Note: the PDK is modified. The flow below ran on ASAP7 with modified .lib files, in which the cells' delays, pin capacitances and power were randomly rescaled. The results are therefore not those of the original ASAP7. The other PDK files (.lef, .gds, wire RC) are unchanged.

<file path="config.mk">
export PLATFORM = asap7
export DESIGN_NAME = food_map_writer
export DESIGN_NICKNAME = d
export VERILOG_FILES = /design/src/rtl/food_map_pkg.sv /design/src/rtl/food_map_writer_popcount.sv /design/src/rtl/food_map_writer.sv
export SDC_FILE = /design/constraint.sdc
export NUM_CORES = 1
export LEC_CHECK = 0
export BC_NLDM_LIB_FILES = /design/modified/asap7sc7p5t_AO_RVT_FF_nldm_211120.lib /design/modified/asap7sc7p5t_INVBUF_RVT_FF_nldm_220122.lib /design/modified/asap7sc7p5t_OA_RVT_FF_nldm_211120.lib /design/modified/asap7sc7p5t_SIMPLE_RVT_FF_nldm_211120.lib /design/modified/asap7sc7p5t_SEQ_RVT_FF_nldm_220123.lib
export BUFFER_PORTS_ARGS = -buffer_cell BUFx4_ASAP7_75t_R
export CAP_MARGIN = 25
export CORE_ASPECT_RATIO = 1.2
export CORE_MARGIN = 3
export CORE_UTILIZATION = 30
export CORNER = BC
export CTS_CLUSTER_SIZE = 8
export DETAILED_ROUTE_END_ITERATION = 7
export GPL_ROUTABILITY_DRIVEN = 1
export SYNTH_ARGS = -nofsm -noshare
export SYNTH_HDL_FRONTEND = slang
export SYNTH_HIERARCHICAL = 1
export SYNTH_MINIMUM_KEEP_SIZE = 0
export SYNTH_SLANG_ARGS = --single-unit
</file>
<file path="constraint.sdc">
# times in ps, capacitances in fF
create_clock -name clk -period 1630 [get_ports clk]
set_input_delay 81.5 -clock clk [delete_from_list [all_inputs] [get_ports clk]]
set_output_delay 81.5 -clock clk [all_outputs]
set_load 1 [all_outputs]
</file>
<file path="src/rtl/food_map_pkg.sv">
// Shared definitions for the food map write path: map geometry, the
// writer FSM state type and the one-hot direction codes used by game logic.
package food_map_pkg;

    localparam int ROW_W  = 80;   // bits per map row, bit x = column x
    localparam int ROWS   = 64;   // number of map rows
    localparam int ADDR_W = 6;    // row address width
    localparam int COL_W  = 7;    // column index width
    localparam int PC_W   = $clog2(ROW_W + 1);  // width of a row popcount

    typedef enum logic [2:0] {
        REFILL_RD,
        REFILL_WAIT,
        REFILL_WR,
        IDLE,
        EAT_RD,
        EAT_WAIT,
        EAT_WR
    } fm_state_t;

    localparam logic [3:0] DIR_RIGHT = 4'b0001;
    localparam logic [3:0] DIR_LEFT  = 4'b0010;
    localparam logic [3:0] DIR_UP    = 4'b0100;
    localparam logic [3:0] DIR_DOWN  = 4'b1000;

endpackage

</file>
<file path="src/rtl/food_map_writer_popcount.sv">
// Combinational popcount of one map row; used to total pellets during refill.
module row_popcount
    import food_map_pkg::*;
(
    input  logic [ROW_W-1:0] i_row,
    output logic [PC_W-1:0]  o_count
);

    // Sum the set bits of the row
    always_comb begin
        o_count = '0;
        for (int unsigned i = 0; i < ROW_W; i++) begin
            o_count = o_count + PC_W'(i_row[i]);
        end
    end

endmodule

</file>
<file path="src/rtl/food_map_writer.sv">
// Write-side owner of the food map RAM (port A). Rebuilds the map from the
// init ROM after reset or on request, and clears eaten pellets by
// read-modify-write. Optional request FIFO: define FOOD_EAT_FIFO_EN.
module food_map_writer
    import food_map_pkg::*;
#(
    parameter int RD_LAT = 1,
    parameter int CNT_W  = 13
) (
    input  logic              clk,
    input  logic              rst,
    input  logic              eat_valid,
    output logic              eat_ready,
    input  logic [COL_W-1:0]  eat_x,
    input  logic [ADDR_W-1:0] eat_y,
    input  logic              refill_req,
    output logic [ADDR_W-1:0] ram_addr,
    output logic              ram_we,
    output logic [ROW_W-1:0]  ram_din,
    input  logic [ROW_W-1:0]  ram_dout,
    input  logic [ROW_W-1:0]  init_row,
    output logic              pellet_eaten,
    output logic              eat_miss,
    output logic [CNT_W-1:0]  pellets_left,
    output logic              map_cleared,
    output logic              busy
);

    localparam int WAIT_W = (RD_LAT > 1) ? $clog2(RD_LAT) : 1;
    localparam logic [ADDR_W-1:0] LAST_ROW = ADDR_W'(ROWS - 1);
    localparam logic [ADDR_W:0]   ROWS_L   = (ADDR_W + 1)'(ROWS);
    localparam logic [COL_W-1:0]  ROW_W_L  = COL_W'(ROW_W);

    fm_state_t          r_state;
    logic [WAIT_W-1:0]  r_wait;
    logic [COL_W-1:0]   r_x;
    logic               r_refill_pend;
    logic [ADDR_W-1:0]  r_ram_addr;
    logic               r_ram_we;
    logic [ROW_W-1:0]   r_ram_din;
    logic               r_eaten;
    logic               r_miss;
    logic [CNT_W-1:0]   r_pellets;
    logic               r_cleared;
    logic               r_busy;

    logic [PC_W-1:0]    w_pop;
    logic               w_req_valid;
    logic [COL_W-1:0]   w_req_x;
    logic [ADDR_W-1:0]  w_req_y;
    logic               w_req_take;
    logic               w_req_oob;

    row_popcount u_pop (
        .i_row   (init_row),
        .o_count (w_pop)
    );

    // A refill request in IDLE always beats a pending eat request.
    assign w_req_take = (r_state == IDLE) && !refill_req && w_req_valid;
    assign w_req_oob  = (w_req_x >= ROW_W_L) || ({1'b0, w_req_y} >= ROWS_L);

`ifdef FOOD_EAT_FIFO_EN
    logic [COL_W+ADDR_W-1:0] r_fifo [4];
    logic [1:0]              r_wr_ptr;
    logic [1:0]              r_rd_ptr;
    logic [2:0]              r_fifo_cnt;
    logic                    w_fifo_full;
    logic                    w_flush;
    logic                    w_push;

    assign w_flush     = (r_state == REFILL_RD) || (r_state == REFILL_WAIT) ||
                         (r_state == REFILL_WR);
    assign w_fifo_full = (r_fifo_cnt == 3'd4);
    assign w_push      = eat_valid && !w_fifo_full && !w_flush;
    assign eat_ready   = !w_fifo_full;
    assign w_req_valid = (r_fifo_cnt != 3'd0);
    assign {w_req_x, w_req_y} = r_fifo[r_rd_ptr];

    // Request FIFO; anything accepted while a refill runs is discarded
    always_ff @(posedge clk) begin
        if (rst || w_flush) begin
            r_wr_ptr   <= '0;
            r_rd_ptr   <= '0;
            r_fifo_cnt <= '0;
        end else begin
            if (w_push) begin
                r_fifo[r_wr_ptr] <= {eat_x, eat_y};
                r_wr_ptr         <= r_wr_ptr + 2'd1;
            end
            if (w_req_take) begin
                r_rd_ptr <= r_rd_ptr + 2'd1;
            end
            r_fifo_cnt <= r_fifo_cnt + {2'b0, w_push} - {2'b0, w_req_take};
        end
    end
`else
    assign w_req_valid = eat_valid;
    assign w_req_x     = eat_x;
    assign w_req_y     = eat_y;
    assign eat_ready   = (r_state == IDLE) && !refill_req;
`endif

    // Main FSM; outputs are registered so each state's outputs appear on entry.
    // WAIT states last RD_LAT cycles and sample read data in their last cycle,
    // so the write (and pulse) lands in the WR state itself.
    always_ff @(posedge clk) begin
        if (rst) begin
            r_state       <= REFILL_RD;
            r_wait        <= '0;
            r_x           <= '0;
            r_refill_pend <= 1'b0;
            r_ram_addr    <= '0;
            r_ram_we      <= 1'b0;
            r_ram_din     <= '0;
            r_eaten       <= 1'b0;
            r_miss        <= 1'b0;
            r_pellets     <= '0;
            r_cleared     <= 1'b0;
            r_busy        <= 1'b1;
        end else begin
            r_ram_we <= 1'b0;
            r_eaten  <= 1'b0;
            r_miss   <= 1'b0;
            unique case (r_state)
                REFILL_RD: begin
                    r_state <= REFILL_WAIT;
                    r_wait  <= WAIT_W'(RD_LAT - 1);
                end
                REFILL_WAIT: begin
                    if (r_wait == '0) begin
                        r_state   <= REFILL_WR;
                        r_ram_we  <= 1'b1;
                        r_ram_din <= init_row;
                        r_pellets <= r_pellets + CNT_W'(w_pop);
                    end else begin
                        r_wait <= r_wait - WAIT_W'(1);
                    end
                end
                REFILL_WR: begin
                    if (r_ram_addr == LAST_ROW) begin
                        r_state   <= IDLE;
                        r_busy    <= 1'b0;
                        r_cleared <= (r_pellets == '0);
                    end else begin
                        r_state    <= REFILL_RD;
                        r_ram_addr <= r_ram_addr + ADDR_W'(1);
                    end
                end
                IDLE: begin
                    r_cleared <= (r_pellets == '0);
                    if (refill_req) begin
                        r_state       <= REFILL_RD;
                        r_ram_addr    <= '0;
                        r_pellets     <= '0;
                        r_refill_pend <= 1'b0;
                        r_busy        <= 1'b1;
                        r_cleared     <= 1'b0;
                    end else if (w_req_take) begin
                        if (w_req_oob) begin
                            r_miss <= 1'b1;
                        end else begin
                            r_state    <= EAT_RD;
                            r_x        <= w_req_x;
                            r_ram_addr <= w_req_y;
                            r_busy     <= 1'b1;
                            r_cleared  <= 1'b0;
                        end
                    end
                end
                EAT_RD: begin
                    r_state <= EAT_WAIT;
                    r_wait  <= WAIT_W'(RD_LAT - 1);
                    if (refill_req) begin
                        r_refill_pend <= 1'b1;
                    end
                end
                EAT_WAIT: begin
                    if (refill_req) begin
                        r_refill_pend <= 1'b1;
                    end
                    if (r_wait == '0) begin
                        r_state <= EAT_WR;
                        if (ram_dout[r_x]) begin
                            r_ram_we  <= 1'b1;
                            r_ram_din <= ram_dout & ~(ROW_W'(1) << r_x);
                            r_eaten   <= 1'b1;
                            r_pellets <= (r_pellets == '0) ? '0 : r_pellets - CNT_W'(1);
                        end else begin
                            r_miss <= 1'b1;
                        end
                    end else begin
                        r_wait <= r_wait - WAIT_W'(1);
                    end
                end
                EAT_WR: begin
                    if (r_refill_pend || refill_req) begin
                        r_state       <= REFILL_RD;
                        r_ram_addr    <= '0;
                        r_pellets     <= '0;
                        r_refill_pend <= 1'b0;
                    end else begin
                        r_state   <= IDLE;
                        r_busy    <= 1'b0;
                        r_cleared <= (r_pellets == '0);
                    end
                end
                default: begin
                    r_state    <= REFILL_RD;
                    r_ram_addr <= '0;
                    r_pellets  <= '0;
                    r_busy     <= 1'b1;
                end
            endcase
        end
    end

    assign ram_addr     = r_ram_addr;
    assign ram_we       = r_ram_we;
    assign ram_din      = r_ram_din;
    assign pellet_eaten = r_eaten;
    assign eat_miss     = r_miss;
    assign pellets_left = r_pellets;
    assign map_cleared  = r_cleared;
    assign busy         = r_busy;

endmodule

</file>
<file path="asap7_excerpts/config.mk">
# Some lines of asap7/config.mk
# A value set with ?= is a default, which the design's own settings replace.
export DONT_USE_CELLS          = *x1p*_ASAP7* *xp*_ASAP7*
export DONT_USE_CELLS          += SDF* ICG*
export IO_PLACER_H             ?= M4
export IO_PLACER_V             ?= M5
export MIN_ROUTING_LAYER       ?= M2
export MIN_CLK_ROUTING_LAYER   ?= M4
export MAX_ROUTING_LAYER       ?= M7
</file>
<file path="asap7_excerpts/tech.lef">
# Some lines of asap7/lef/asap7_tech_1x_201209.lef
LAYER M1
  TYPE ROUTING ;
  DIRECTION VERTICAL ;
  PITCH 0.036 ;
  WIDTH 0.018 ;
END M1
LAYER M2
  TYPE ROUTING ;
  DIRECTION HORIZONTAL ;
  WIDTH 0.018 ;
  PITCH 0.045 0.036 ;
END M2
LAYER M3
  TYPE ROUTING ;
  DIRECTION VERTICAL ;
  PITCH 0.036 ;
  WIDTH 0.018 ;
END M3
LAYER M4
  TYPE ROUTING ;
  DIRECTION HORIZONTAL ;
  PITCH 0.048 ;
  WIDTH 0.024 ;
END M4
LAYER M5
  TYPE ROUTING ;
  DIRECTION VERTICAL ;
  PITCH 0.048 ;
  WIDTH 0.024 ;
END M5
LAYER M6
  TYPE ROUTING ;
  DIRECTION HORIZONTAL ;
  PITCH 0.064 ;
  WIDTH 0.032 ;
END M6
LAYER M7
  TYPE ROUTING ;
  DIRECTION VERTICAL ;
  PITCH 0.064 ;
  WIDTH 0.032 ;
  TYPE ROUTING ;
  DIRECTION VERTICAL ;
END M7
# Some lines of asap7/lef/asap7sc7p5t_28_R_1x_220121a.lef
SITE asap7sc7p5t
  CLASS CORE ;
  SIZE 0.054 BY 0.270 ;
END asap7sc7p5t
</file>
<file path="asap7_excerpts/setRC.tcl">
# Some lines of asap7/setRC.tcl
# kohm/um and fF/um, for estimates until the routed wires are extracted.
set_layer_rc -layer M2 -resistance 4.62311E-02 -capacitance 1.84542E-01
set_layer_rc -layer M3 -resistance 3.63251E-02 -capacitance 1.53955E-01
set_layer_rc -layer M4 -resistance 2.03083E-02 -capacitance 1.89434E-01
set_layer_rc -layer M5 -resistance 1.93005E-02 -capacitance 1.71593E-01
set_layer_rc -layer M6 -resistance 1.18619E-02 -capacitance 1.76146E-01
set_layer_rc -layer M7 -resistance 1.25311E-02 -capacitance 1.47030E-01
set_wire_rc -signal -resistance 3.23151E-02 -capacitance 1.73323E-01
set_wire_rc -clock -resistance 5.13971E-02 -capacitance 1.44549E-01
</file>
<file path="asap7_excerpts/modified/cells.lib">
/* modified .lib (not the original values) */
/* Excerpt of the modified library that the flow read. Cells: for some kinds of gate, the type with
   the most total area after synthesis. Some cells of the worst setup path after layout are
   included. Some of that path's arcs have their delay table, with only the index points near the
   path's slews and loads. Of an arc's conditions, only those that set its delay on the path are
   kept. The other tables are samples, cut to their first index points. All files have the units and
   conditions of the first. Everything else is left out. */
/* /design/modified/asap7sc7p5t_AO_RVT_FF_nldm_211120.lib (modified) */
library (asap7sc7p5t_AO_RVT_FF_nldm_211120) {
  delay_model : table_lookup;
  capacitive_load_unit (1,ff);
  leakage_power_unit : "1pW";
  time_unit : "1ps";
  voltage_unit : "1V";
  input_threshold_pct_fall : 50;
  input_threshold_pct_rise : 50;
  nom_voltage : 0.77;
  output_threshold_pct_fall : 50;
  output_threshold_pct_rise : 50;
  slew_lower_threshold_pct_fall : 10;
  slew_lower_threshold_pct_rise : 10;
  slew_upper_threshold_pct_fall : 90;
  slew_upper_threshold_pct_rise : 90;
  lu_table_template (delay_template_7x7_x1) {
    variable_1 : input_net_transition;
    variable_2 : total_output_net_capacitance;
  }
  cell (AO21x1_ASAP7_75t_R) {
    area : 0.08748;
    leakage_power () {
      value : 36.0866;
    }
    pin (Y) {
      direction : output;
      function : "(A1 * A2) + (B)";
      max_capacitance : 46.08;
    }
    pin (A1) {
      direction : input;
      capacitance : 0.74401;
    }
    pin (A2) {
      direction : input;
      capacitance : 0.761008;
    }
    pin (B) {
      direction : input;
      capacitance : 0.761356;
    }
  }
  cell (AO221x1_ASAP7_75t_R) {
    area : 0.1458;
    pin (Y) {
      direction : output;
      function : "(A1 * A2) + (B1 * B2) + (C)";
      max_capacitance : 46.08;
      timing () {
        related_pin : "B2";
        timing_sense : positive_unate;
        timing_type : combinational;
        when : "(A1 * !A2 * B1 * !C)";
        cell_fall (delay_template_7x7_x1) {
          index_1 ("5, 10");
          index_2 ("0.72, 1.44, 2.88");
          values ( \
            "15.4782, 17.509, 20.8703", \
            "16.4341, 18.4674, 21.8336" \
          );
        }
      }
    }
    pin (A1) {
      direction : input;
      capacitance : 0.629278;
    }
    pin (A2) {
      direction : input;
      capacitance : 0.588254;
    }
    pin (B1) {
      direction : input;
      capacitance : 0.684522;
    }
    pin (B2) {
      direction : input;
      capacitance : 0.645103;
    }
    pin (C) {
      direction : input;
      capacitance : 0.641294;
    }
  }
}
/* /design/modified/asap7sc7p5t_INVBUF_RVT_FF_nldm_220122.lib (modified) */
library (asap7sc7p5t_INVBUF_RVT_FF_nldm_211120) {
  lu_table_template (delay_template_7x7_x1) {
    variable_1 : input_net_transition;
    variable_2 : total_output_net_capacitance;
  }
  cell (BUFx2_ASAP7_75t_R) {
    area : 0.0729;
    leakage_power () {
      value : 57.4059;
    }
    pin (Y) {
      direction : output;
      function : "A";
      max_capacitance : 92.16;
    }
    pin (A) {
      direction : input;
      capacitance : 0.502027;
    }
  }
  cell (BUFx4_ASAP7_75t_R) {
    area : 0.10206;
    pin (Y) {
      direction : output;
      function : "A";
      max_capacitance : 184.32;
      timing () {
        related_pin : "A";
        timing_sense : positive_unate;
        timing_type : combinational;
        cell_fall (delay_template_7x7_x1) {
          index_1 ("5, 10, 20");
          index_2 ("2.88, 5.76");
          values ( \
            "20.0841, 22.8031", \
            "21.6801, 24.4489", \
            "25.357, 28.1096" \
          );
        }
      }
    }
    pin (A) {
      direction : input;
      capacitance : 0.50631;
    }
  }
  cell (INVx1_ASAP7_75t_R) {
    area : 0.04374;
    leakage_power () {
      value : 11.4157;
    }
    pin (Y) {
      direction : output;
      function : "!A";
      max_capacitance : 46.08;
      timing () {
        related_pin : "A";
        timing_sense : negative_unate;
        timing_type : combinational;
        cell_rise (delay_template_7x7_x1) {
          index_1 ("5, 10, 20, 40, 80");
          index_2 ("1.44, 2.88");
          values ( \
            "8.31348, 12.7982", \
            "10.2637, 14.7282", \
            "13.5189, 18.8069", \
            "18.0019, 25.0856", \
            "24.3245, 33.7674" \
          );
        }
      }
    }
    pin (A) {
      direction : input;
      capacitance : 0.690553;
    }
  }
}
/* /design/modified/asap7sc7p5t_OA_RVT_FF_nldm_211120.lib (modified) */
library (asap7sc7p5t_OA_RVT_FF_nldm_211120) {
  lu_table_template (delay_template_7x7_x1) {
    variable_1 : input_net_transition;
    variable_2 : total_output_net_capacitance;
  }
  power_lut_template (power_template_7x7_x1) {
    variable_1 : input_transition_time;
    variable_2 : total_output_net_capacitance;
  }
  cell (OA211x2_ASAP7_75t_R) {
    area : 0.11664;
    leakage_power () {
      value : 45.0467;
    }
    pin (Y) {
      direction : output;
      function : "(A1 * B * C) + (A2 * B * C)";
      max_capacitance : 92.16;
      timing () {
        related_pin : "B";
        timing_sense : positive_unate;
        timing_type : combinational;
        when : "(A1 * A2 * C)";
        cell_fall (delay_template_7x7_x1) {
          index_1 ("5, 10");
          index_2 ("1.44, 2.88, 5.76");
          values ( \
            "20.9681, 23.3288, 27.0788", \
            "22.2667, 24.6247, 28.3832" \
          );
        }
      }
      internal_power () {
        related_pin : "C";
        when : "(!A1 * A2 * B)";
        rise_power (power_template_7x7_x1) {
          index_1 ("5, 10");
          index_2 ("1.44, 2.88");
          values ( \
            "0.360388, 0.369809", \
            "0.357046, 0.366148" \
          );
        }
      }
    }
    pin (A1) {
      direction : input;
      capacitance : 0.487049;
    }
    pin (A2) {
      direction : input;
      capacitance : 0.513377;
    }
    pin (B) {
      direction : input;
      capacitance : 0.393315;
    }
    pin (C) {
      direction : input;
      capacitance : 0.402535;
    }
  }
}
/* /design/modified/asap7sc7p5t_SIMPLE_RVT_FF_nldm_211120.lib (modified) */
library (asap7sc7p5t_SIMPLE_RVT_FF_nldm_250407) {
  lu_table_template (delay_template_7x7) {
    variable_1 : input_net_transition;
    variable_2 : total_output_net_capacitance;
  }
  power_lut_template (power_template_7x7) {
    variable_1 : input_transition_time;
    variable_2 : total_output_net_capacitance;
  }
  cell (AND2x2_ASAP7_75t_R) {
    area : 0.08748;
    cell_leakage_power : 67.6282;
    leakage_power () {
      value : 67.6282;
    }
    pin (Y) {
      direction : output;
      function : "(A * B)";
      max_capacitance : 92.16;
      timing () {
        related_pin : "B";
        timing_sense : positive_unate;
        timing_type : combinational;
        cell_fall (delay_template_7x7) {
          index_1 ("20, 40");
          index_2 ("1.44, 2.88, 5.76, 11.52");
          values ( \
            "20.6466, 23.0975, 27.3222, 34.9863", \
            "25.9376, 28.5435, 32.8749, 40.6252" \
          );
        }
      }
    }
    pin (A) {
      direction : input;
      capacitance : 0.463732;
    }
    pin (B) {
      direction : input;
      capacitance : 0.473149;
    }
  }
  cell (FAx1_ASAP7_75t_R) {
    area : 0.20412;
    cell_leakage_power : 72.715;
    leakage_power () {
      value : 72.715;
    }
    pin (CON) {
      direction : output;
      function : "(!A * !B) + (!A * !CI) + (!B * !CI)";
      max_capacitance : 46.08;
      timing () {
        related_pin : "CI";
        timing_sense : negative_unate;
        timing_type : combinational;
        when : "(!A * B)";
        cell_rise (delay_template_7x7) {
          index_1 ("20, 40, 80, 160");
          index_2 ("1.44, 2.88, 5.76");
          values ( \
            "19.9032, 26.8497, 40.5339", \
            "25.2685, 32.6281, 46.3186", \
            "32.8076, 42.3329, 58.0492", \
            "43.1695, 55.4798, 75.7772" \
          );
        }
      }
      internal_power () {
        related_pin : "CI";
        rise_power (power_template_7x7) {
          index_1 ("5, 10");
          index_2 ("0.72, 1.44");
          values ( \
            "0.55252, 0.556325", \
            "0.544389, 0.550356" \
          );
        }
      }
    }
    pin (SN) {
      direction : output;
      function : "(A * B * !CI) + (A * !B * CI) + (!A * B * CI) + (!A * !B * !CI)";
      max_capacitance : 46.08;
    }
    pin (A) {
      direction : input;
      capacitance : 1.98198;
    }
    pin (B) {
      direction : input;
      capacitance : 2.17472;
    }
    pin (CI) {
      direction : input;
      capacitance : 1.60175;
    }
  }
  cell (NAND2x1_ASAP7_75t_R) {
    area : 0.08748;
    cell_leakage_power : 40.1625;
    leakage_power () {
      value : 40.1625;
    }
    pin (Y) {
      direction : output;
      function : "(!A) + (!B)";
      max_capacitance : 46.08;
      timing () {
        related_pin : "A";
        timing_sense : negative_unate;
        timing_type : combinational;
        cell_rise (delay_template_7x7) {
          index_1 ("5, 10");
          index_2 ("5.76, 11.52, 23.04");
          values ( \
            "17.462, 29.9146, 54.7519", \
            "18.8607, 31.3283, 56.1757" \
          );
        }
      }
    }
    pin (A) {
      direction : input;
      capacitance : 1.26241;
    }
    pin (B) {
      direction : input;
      capacitance : 1.26424;
    }
  }
  cell (NOR2x1_ASAP7_75t_R) {
    area : 0.08748;
    cell_leakage_power : 27.9825;
    leakage_power () {
      value : 27.9825;
    }
    pin (Y) {
      direction : output;
      function : "(!A * !B)";
      max_capacitance : 46.08;
      timing () {
        related_pin : "B";
        timing_sense : negative_unate;
        timing_type : combinational;
        cell_fall (delay_template_7x7) {
          index_1 ("5, 10");
          index_2 ("2.88, 5.76");
          values ( \
            "9.84429, 15.8587", \
            "11.1955, 17.2481" \
          );
        }
      }
    }
    pin (A) {
      direction : input;
      capacitance : 0.904235;
    }
    pin (B) {
      direction : input;
      capacitance : 0.916478;
    }
  }
  cell (OR4x1_ASAP7_75t_R) {
    area : 0.10206;
    cell_leakage_power : 48.486;
    leakage_power () {
      value : 48.486;
    }
    pin (Y) {
      direction : output;
      function : "(A) + (B) + (C) + (D)";
      max_capacitance : 46.08;
      timing () {
        related_pin : "C";
        timing_sense : positive_unate;
        timing_type : combinational;
        cell_fall (delay_template_7x7) {
          index_1 ("10, 20");
          index_2 ("0.72, 1.44, 2.88");
          values ( \
            "27.1996, 30.2122, 35.1574", \
            "29.055, 32.0637, 37.0092" \
          );
        }
      }
    }
    pin (A) {
      direction : input;
      capacitance : 0.762039;
    }
    pin (B) {
      direction : input;
      capacitance : 0.711828;
    }
    pin (C) {
      direction : input;
      capacitance : 0.710307;
    }
    pin (D) {
      direction : input;
      capacitance : 0.731314;
    }
  }
  cell (XNOR2x2_ASAP7_75t_R) {
    area : 0.16038;
    cell_leakage_power : 75.6389;
    leakage_power () {
      value : 75.6389;
    }
    pin (Y) {
      direction : output;
      function : "(A * B) + (!A * !B)";
      max_capacitance : 92.16;
      timing () {
        related_pin : "A";
        timing_sense : non_unate;
        timing_type : combinational;
        cell_rise (delay_template_7x7) {
          index_1 ("5, 10");
          index_2 ("1.44, 2.88");
          values ( \
            "20.1132, 22.3126", \
            "21.234, 23.4386" \
          );
        }
      }
    }
    pin (A) {
      direction : input;
      capacitance : 0.887437;
    }
    pin (B) {
      direction : input;
      capacitance : 0.831759;
    }
  }
}
/* /design/modified/asap7sc7p5t_SEQ_RVT_FF_nldm_220123.lib (modified) */
library (asap7sc7p5t_SEQ_RVT_FF_nldm_220123) {
  lu_table_template (delay_template_7x7) {
    variable_1 : input_net_transition;
    variable_2 : total_output_net_capacitance;
  }
  power_lut_template (passive_power_template_7x1) {
    variable_1 : input_transition_time;
  }
  cell (DFFHQNx1_ASAP7_75t_R) {
    area : 0.2916;
    leakage_power () {
      value : 110.01;
    }
    pin (QN) {
      direction : output;
      function : "IQN";
      max_capacitance : 46.08;
      timing () {
        related_pin : "CLK";
        timing_sense : non_unate;
        timing_type : rising_edge;
        cell_rise (delay_template_7x7) {
          index_1 ("5, 10");
          index_2 ("0.72, 1.44, 2.88");
          values ( \
            "36.7928, 40.424, 46.3609", \
            "38.5073, 42.095, 48.0387" \
          );
        }
      }
    }
    pin (CLK) {
      direction : input;
      capacitance : 0.53767;
      internal_power () {
        when : "(!D * !QN)";
        fall_power (passive_power_template_7x1) {
          index_1 ("5, 10, 20");
          values ( \
            "0.722639, 0.716806, 0.711614" \
          );
        }
      }
    }
    pin (D) {
      direction : input;
      capacitance : 0.639991;
    }
    ff (IQN,IQNN) {
      clocked_on : "CLK";
      next_state : "!D";
    }
  }
}
</file>
(results with the modified .lib)
Word-level counts from Yosys, hierarchy flattened
Cells that the tools add are included.

word-level totals
  bits in read-only memories = 0
  bits in writable memories = 0
  bits in latches = 0
  memories = 0
  input port bits = 177
  register bits = 116

cells by class
  equal/unequal tests = 18
  multiply operators = 0
  muxes and demuxes = 55
  bitwise logic cells = 7
  add/subtract/negate cells = 83
  divide/modulo/power cells = 0
  shifts and indexed selects = 1
  reduce and logical (&&, ||, !) cells = 24
  magnitude comparators = 2

operators with widths
  kind                                                         number
  adder 7 x 1 -> 7 bit                                         78
  2-to-1 mux 80 bit                                            3
  one-hot mux 80 bit (2 select lines)                          1
  AND 80 bit                                                   1
  NOT 80 bit                                                   1
  left shift 1 x 7 -> 80 bit (first input constant)            1
  2-to-1 mux 13 bit                                            6
  one-hot mux 13 bit (5 select lines)                          1
  2-to-1 mux 6 bit                                             5
  one-hot mux 6 bit (4 select lines)                           1
  2-to-1 mux 1 bit                                             23
  one-hot mux 3 bit (7 select lines)                           1
  != test 2 bit (second input constant)                        8
  AND reduction 4 bit                                          4
  2-to-1 mux 3 bit                                             5
  adder 13 x 7 -> 13 bit                                       1
  zero test 13 bit                                             1
  subtractor 13 x 1 -> 13 bit (second input constant)          1
  AND reduction 5 bit                                          2
  equality test 3 bit (second input constant)                  3
  less-than comparator 7 x 8 -> 1 bit (second input constant)  1
  OR reduction 2 bit                                           4
  binary-select mux 1 bit (select 7 bit)                       1
  >= comparator 7 bit (second input constant)                  1
  other kinds (23)                                             36

Logic depth before layout (Yosys ltp)
  depth after elaboration = 82
  depth in mapped cells = 30

Hierarchy
The synthesis kept the hierarchy.

modules (own cells, without submodules)
  module           cells each  sequential area each (sq um)  area each (sq um)  instances
  food_map_writer  1026        33.534                        117.981            1
  row_popcount     241         0.000                         25.428             1

Least setup slack after synthesis
No wires, ideal clock.

  path kind = input port to flip-flop
  from = input port init_row[1]
  to = register r_pellets[12], in the netlist pellets_left[12]
  library setup time = 16.7 ps
  setup slack = 885.9 ps
  required time = 1613.3 ps
  cell stages on the path = 29
  arrival = 727.4 ps
  path through = FAx1 > XOR2x2 > FAx1 > INVx1 > FAx1 > INVx1 > FAx1 > INVx1 > FAx1 > INVx1 > FAx1 > INVx1 > FAx1 > INVx1 > FAx1 > INVx1 > FAx1 > FAx1 > MAJx2 > MAJx2 > MAJx2 > NOR2x1 > AND2x2 > OR3x1 > AO221x1 > NAND2x1 > OR3x1 > OR3x1 > AOI21x1

on the way
  longest elaborated chain between the ends = 82

RTL lines
  what                                 line                            source
  start, declared                      food_map_writer.sv:21           input logic [ROW_W-1:0] init_row,
  adder 1 x 1 -> 2 bit                 food_map_writer_popcount.sv:13  o_count = o_count + PC_W'(i_row[i]);
  adder 7 x 1 -> 7 bit (78 in series)  food_map_writer_popcount.sv:13
  via w_pop[6]                         food_map_writer.sv:47           logic [PC_W-1:0] w_pop;
  adder 13 x 7 -> 13 bit               food_map_writer.sv:135          r_pellets <= r_pellets + CNT_W'(w_pop);
  2-to-1 mux 13 bit                    food_map_writer.sv:131          if (r_wait == '0) begin
  one-hot mux 13 bit (5 select lines)  food_map_writer.sv:125          unique case (r_state)
  end signal, assigned                 food_map_writer.sv:135
  end signal, assigned                 food_map_writer.sv:188          r_pellets <= (r_pellets == '0) ? '0 : r_pellets - CNT_W'(1);
  end, declared                        food_map_writer.sv:43           logic [CNT_W-1:0] r_pellets;

The timed path passes the listed nets, and every way through them passes these cells. The select of a mux whose other input is x is not followed.
A chain may end at the register's enable or synchronous reset.

Worst setup path after layout
  from = input port init_row[53]
  to = register r_pellets[11], in the netlist pellets_left[11]

on the way
  longest elaborated chain between the ends = 30

RTL lines
  what                                 line
  adder 7 x 1 -> 7 bit (27 in series)  food_map_writer_popcount.sv:13
  via w_pop[6]                         food_map_writer.sv:47
  adder 13 x 7 -> 13 bit               food_map_writer.sv:135
  2-to-1 mux 13 bit                    food_map_writer.sv:131
  one-hot mux 13 bit (5 select lines)  food_map_writer.sv:125

The timed path passes the listed nets, and every way through them passes these cells. The select of a mux whose other input is x is not followed.

Cells and area after synthesis, for the excerpt's cell types
cells by type
  cell                           number  area (sq um)
  DFFHQNx1                       115     33.534
  OA211x2                        189     22.045
  FAx1                           68      13.880
  INVx1                          271     11.854
  AO21x1                         129     11.285
  NAND2x1                        126     11.022
  BUFx2                          66      4.811
  AND2x2                         46      4.024
  XNOR2x2                        20      3.208
  OR4x1                          18      1.837
  AO221x1                        12      1.750
  NOR2x1                         16      1.400
  types not in the excerpt (33)  191     22.759
  all cells                      1267    143.409

Cell delays on the worst setup path of the routed design
Loads are pin plus wire capacitance. Wire resistance can move a delay away from a plain table lookup.

launch
  path kind = input port to flip-flop
  arrival at the input port = 81.5 ps

arc by arc
  cell           timing arc  edge in and out  input wire delay (ps)  input transition (ps)  load (fF)  arc delay (ps)
  BUFx4          A->Y        fall->fall       0.4                    1.3                    1.66       17.7
  INVx1          A->Y        fall->rise       0.1                    8.2                    2.38       12.4
  FAx1           B->CON      rise->fall       0.3                    19.5                   3.30       24.3
  FAx1           CON->SN     fall->rise       0.0                    36.9                   1.81       20.0
  FAx1           CI->SN      rise->fall       0.1                    39.4                   3.22       60.4
  FAx1           CI->CON     fall->rise       1.1                    62.1                   2.88       37.8
  FAx1           CON->SN     rise->fall       0.0                    52.0                   0.85       14.2
  INVx1          A->Y        fall->rise       0.1                    27.4                   2.23       18.4
  FAx1           B->SN       rise->fall       0.1                    23.5                   1.87       41.5
  FAx1           CI->SN      fall->fall       0.2                    37.6                   2.44       52.0
  FAx1           B->CON      fall->rise       0.3                    48.1                   2.32       32.6
  FAx1           CON->SN     rise->fall       0.0                    42.7                   0.88       13.6
  (+8 left out)  -           -                -                      -                      -          -
  FAx1           A->CON      fall->rise       0.3                    34.3                   2.29       26.7
  MAJx2          C->Y        rise->rise       0.3                    41.0                   1.09       20.5
  MAJx2          C->Y        rise->rise       0.1                    8.2                    2.07       17.2
  MAJx2          C->Y        rise->rise       0.1                    11.0                   0.97       16.0
  NOR2x1         B->Y        rise->fall       0.1                    7.9                    3.70       11.9
  AND2x2         B->Y        fall->fall       0.7                    22.6                   3.35       24.4
  OR3x1          B->Y        fall->fall       0.2                    13.7                   0.79       22.4
  AO221x1        B2->Y       fall->fall       0.1                    9.8                    1.23       17.8
  NAND2x1        A->Y        fall->rise       0.0                    8.9                    7.59       21.7
  NOR3x1         A->Y        rise->fall       1.9                    43.5                   0.78       11.7
  OR4x1          C->Y        fall->fall       0.1                    12.9                   0.43       26.5
  OA211x2        B->Y        fall->fall       0.0                    8.6                    0.75       20.8

end of the path
  arrival = 815.3 ps
  required time = 1681.1 ps
  setup slack = 865.8 ps

(results with the modified .lib)
==> run metrics <==
M3 WL 2600 µm; per-cell routed wire length 3.42 µm; Final Wtd Congestion 0.608; ant diodes 0; Rel. slew slack 26.9%; largest net degree at the start of global routing between 80 and 90; Final Cycle Share 46.9%; Critical Path Start Type input port; worst-path fanout max 8; post-synth net total around 1500; CORE AREA 468 µm²; Final Hold Vio Count 0; Critical Path RT 1681 ps; postcts setup bufs 0; Worst R2R Path Depth 9; asr flop ratio synth 0%; Clk Latency, worst-skew pair 79 ps; post-route cell area 179 µm²; Root Buffer BUFx8; # nets final around 1700; Fmax ~1300 MHz; CP peak stage delay 60 ps; Port Buffer Count ~280; Detailed Route WL 5720 µm; detailed-route via count ~13000; register area share after synthesis between 20% and 30%; Ys Warns 33; die area approximately 780 µm²; Area Growth Syn to Fin 24.7%; post-DP HPWL 4740 µm; CTS Buf Count 17; share of layout cells above drive strength 1 42.5%; maximum clock path buffer count 2; Critical-path top delay cell FAx1; M2 Wirelength 1760 µm; routed wl M4 956 µm; clock-pin slew on the worst setup and hold paths around 12 ps; Rows 87; Vias/cell 7.63; DP Area 171 µm²; critical path class in2reg; final setup fails 0; Top delay family on crit path adder cells; Crit path top cell by count FAx1; Worst Tran Pin Value 234 ps; crit path capture type flop; Syn Area/Cell 0.113 µm²; Initial Util about 30%; commonest non-fill, non-tap cell in the layout BUFx4; # H-tree levels 4; synthesized area ~140 µm²; HP Class in2reg; number of max-cap violations 0; unrepaired setup endpoints after global routing false; Post-CTS Resized 0; Final Max Tran Viols 0; post-synthesis sequential element count 115; status finished, final reports clean; count of different cell masters after synthesis 45; router iterations before antenna repair 4; die width 26.0 µm; Die Span Y 30.0 µm; CP bufs+invs 6; DRT iter0 DRCs 397; Clock Skews 24.6 ps; CTS Sinks 115; Hold Path Depth 2; cts hold-fix bufs 0; Min Clock Period, post-route about 760 ps; # DRC 0; post-synthesis instance total roughly 1300; Worst path depth 27; gr usage total 8.61%; io pins 282; CTS tree done; GRT overflow 0; WP data arrival 815 ps; Routed Antenna Nets 0; first-pass GRT wire length 7860 µm; final setup TNS 0 ps; fin util about two fifths; most frequent cells in the layout BUFx4 (282), INVx1 (270), OA211x2 (189), AO21x1 (129), NAND2x1 (126); Main synth FF type DFFHQNx1; vias in the first global route about 12000
==> cell type report <==
type	count	area (µm²)
Inverter	273	12.0
Multi-Input combinational cell	790	90.7
Fill cell	2387	289
Sequential cell	115	33.5
Clock buffer	22	6.69
Timing Repair Buffer	288	29.5
Clock inverter	10	1.41
Tap cell	174	5.07
==> path summary, 6_finish.rpt <==
| kind | startpoint | to | slack (ps) |
|---|---|---|---|
| worst min-delay path | eat_x[0] | r_x[0] | 24 |
| worst max register to register | r_x[0] | ram_din[1] | 1059 |
| worst min register to register | ram_din[39] | ram_din[39] | 54 |
| worst max-delay path | init_row[53] | pellets_left[11] | 866 |
==> registers in the layout, indices dropped and copies added (netlist names) <==
name and count:
ram_din 80, pellets_left 13, r_x 7, ram_addr 6, r_state 3, busy 1
eat_miss 1, map_cleared 1, pellet_eaten 1, r_refill_pend 1, ram_we 1
==> kinds of logic after synthesis <==
logic type / synth area share (%)
simple gates: 17.7
flops: 23.4
fa+ha+maj: 10.6
compound gates: 31.2
buf+inv: 13.4
xor+xnor: 3.72
==> metal layers <==
layer / up-vias / track usage (%) / share of wire, %
M1: 4556 / - / -
M2: 7011 / 15.6 / 31
M3: 987 / 16.5 / 45
M4: 197 / 6.42 / 17
M5: 6 / 3.84 / 7.1
M6: 0 / 0 / 0
M7: - / 0 / 0
==> Yosys cell counts (all sizes together), types with 14 or more instances <==
cell | instances | share of area (%)
AO32 | 14 | 1.1
XNOR2 | 21 | 2.4
OR3 | 18 | 1.1
NOR2 | 16 | 0.98
DFFHQN | 115 | 23
AND2 | 48 | 3.0
OA21 | 15 | 1.1
BUF | 89 | 5.1
OR4 | 18 | 1.3
OA211 | 189 | 15
FA | 68 | 9.7
INV | 273 | 8.3
AND3 | 23 | 1.4
NAND2 | 126 | 7.7
AO21 | 129 | 7.9
==> through the flow <==
stage	cells	hold WS (ps)	worst slack (ps)
after floorplan	1267	52.8	886
after detailed placement	1640	53.8	807
after CTS	1672	36.5	873
final	1672	23.6	866
after global routing	1672	21.3	844
after global placement	1639	54.0	819
Power is not shown: default switching activity piles up to over one toggle a cycle in this logic, so the estimate is an artifact.
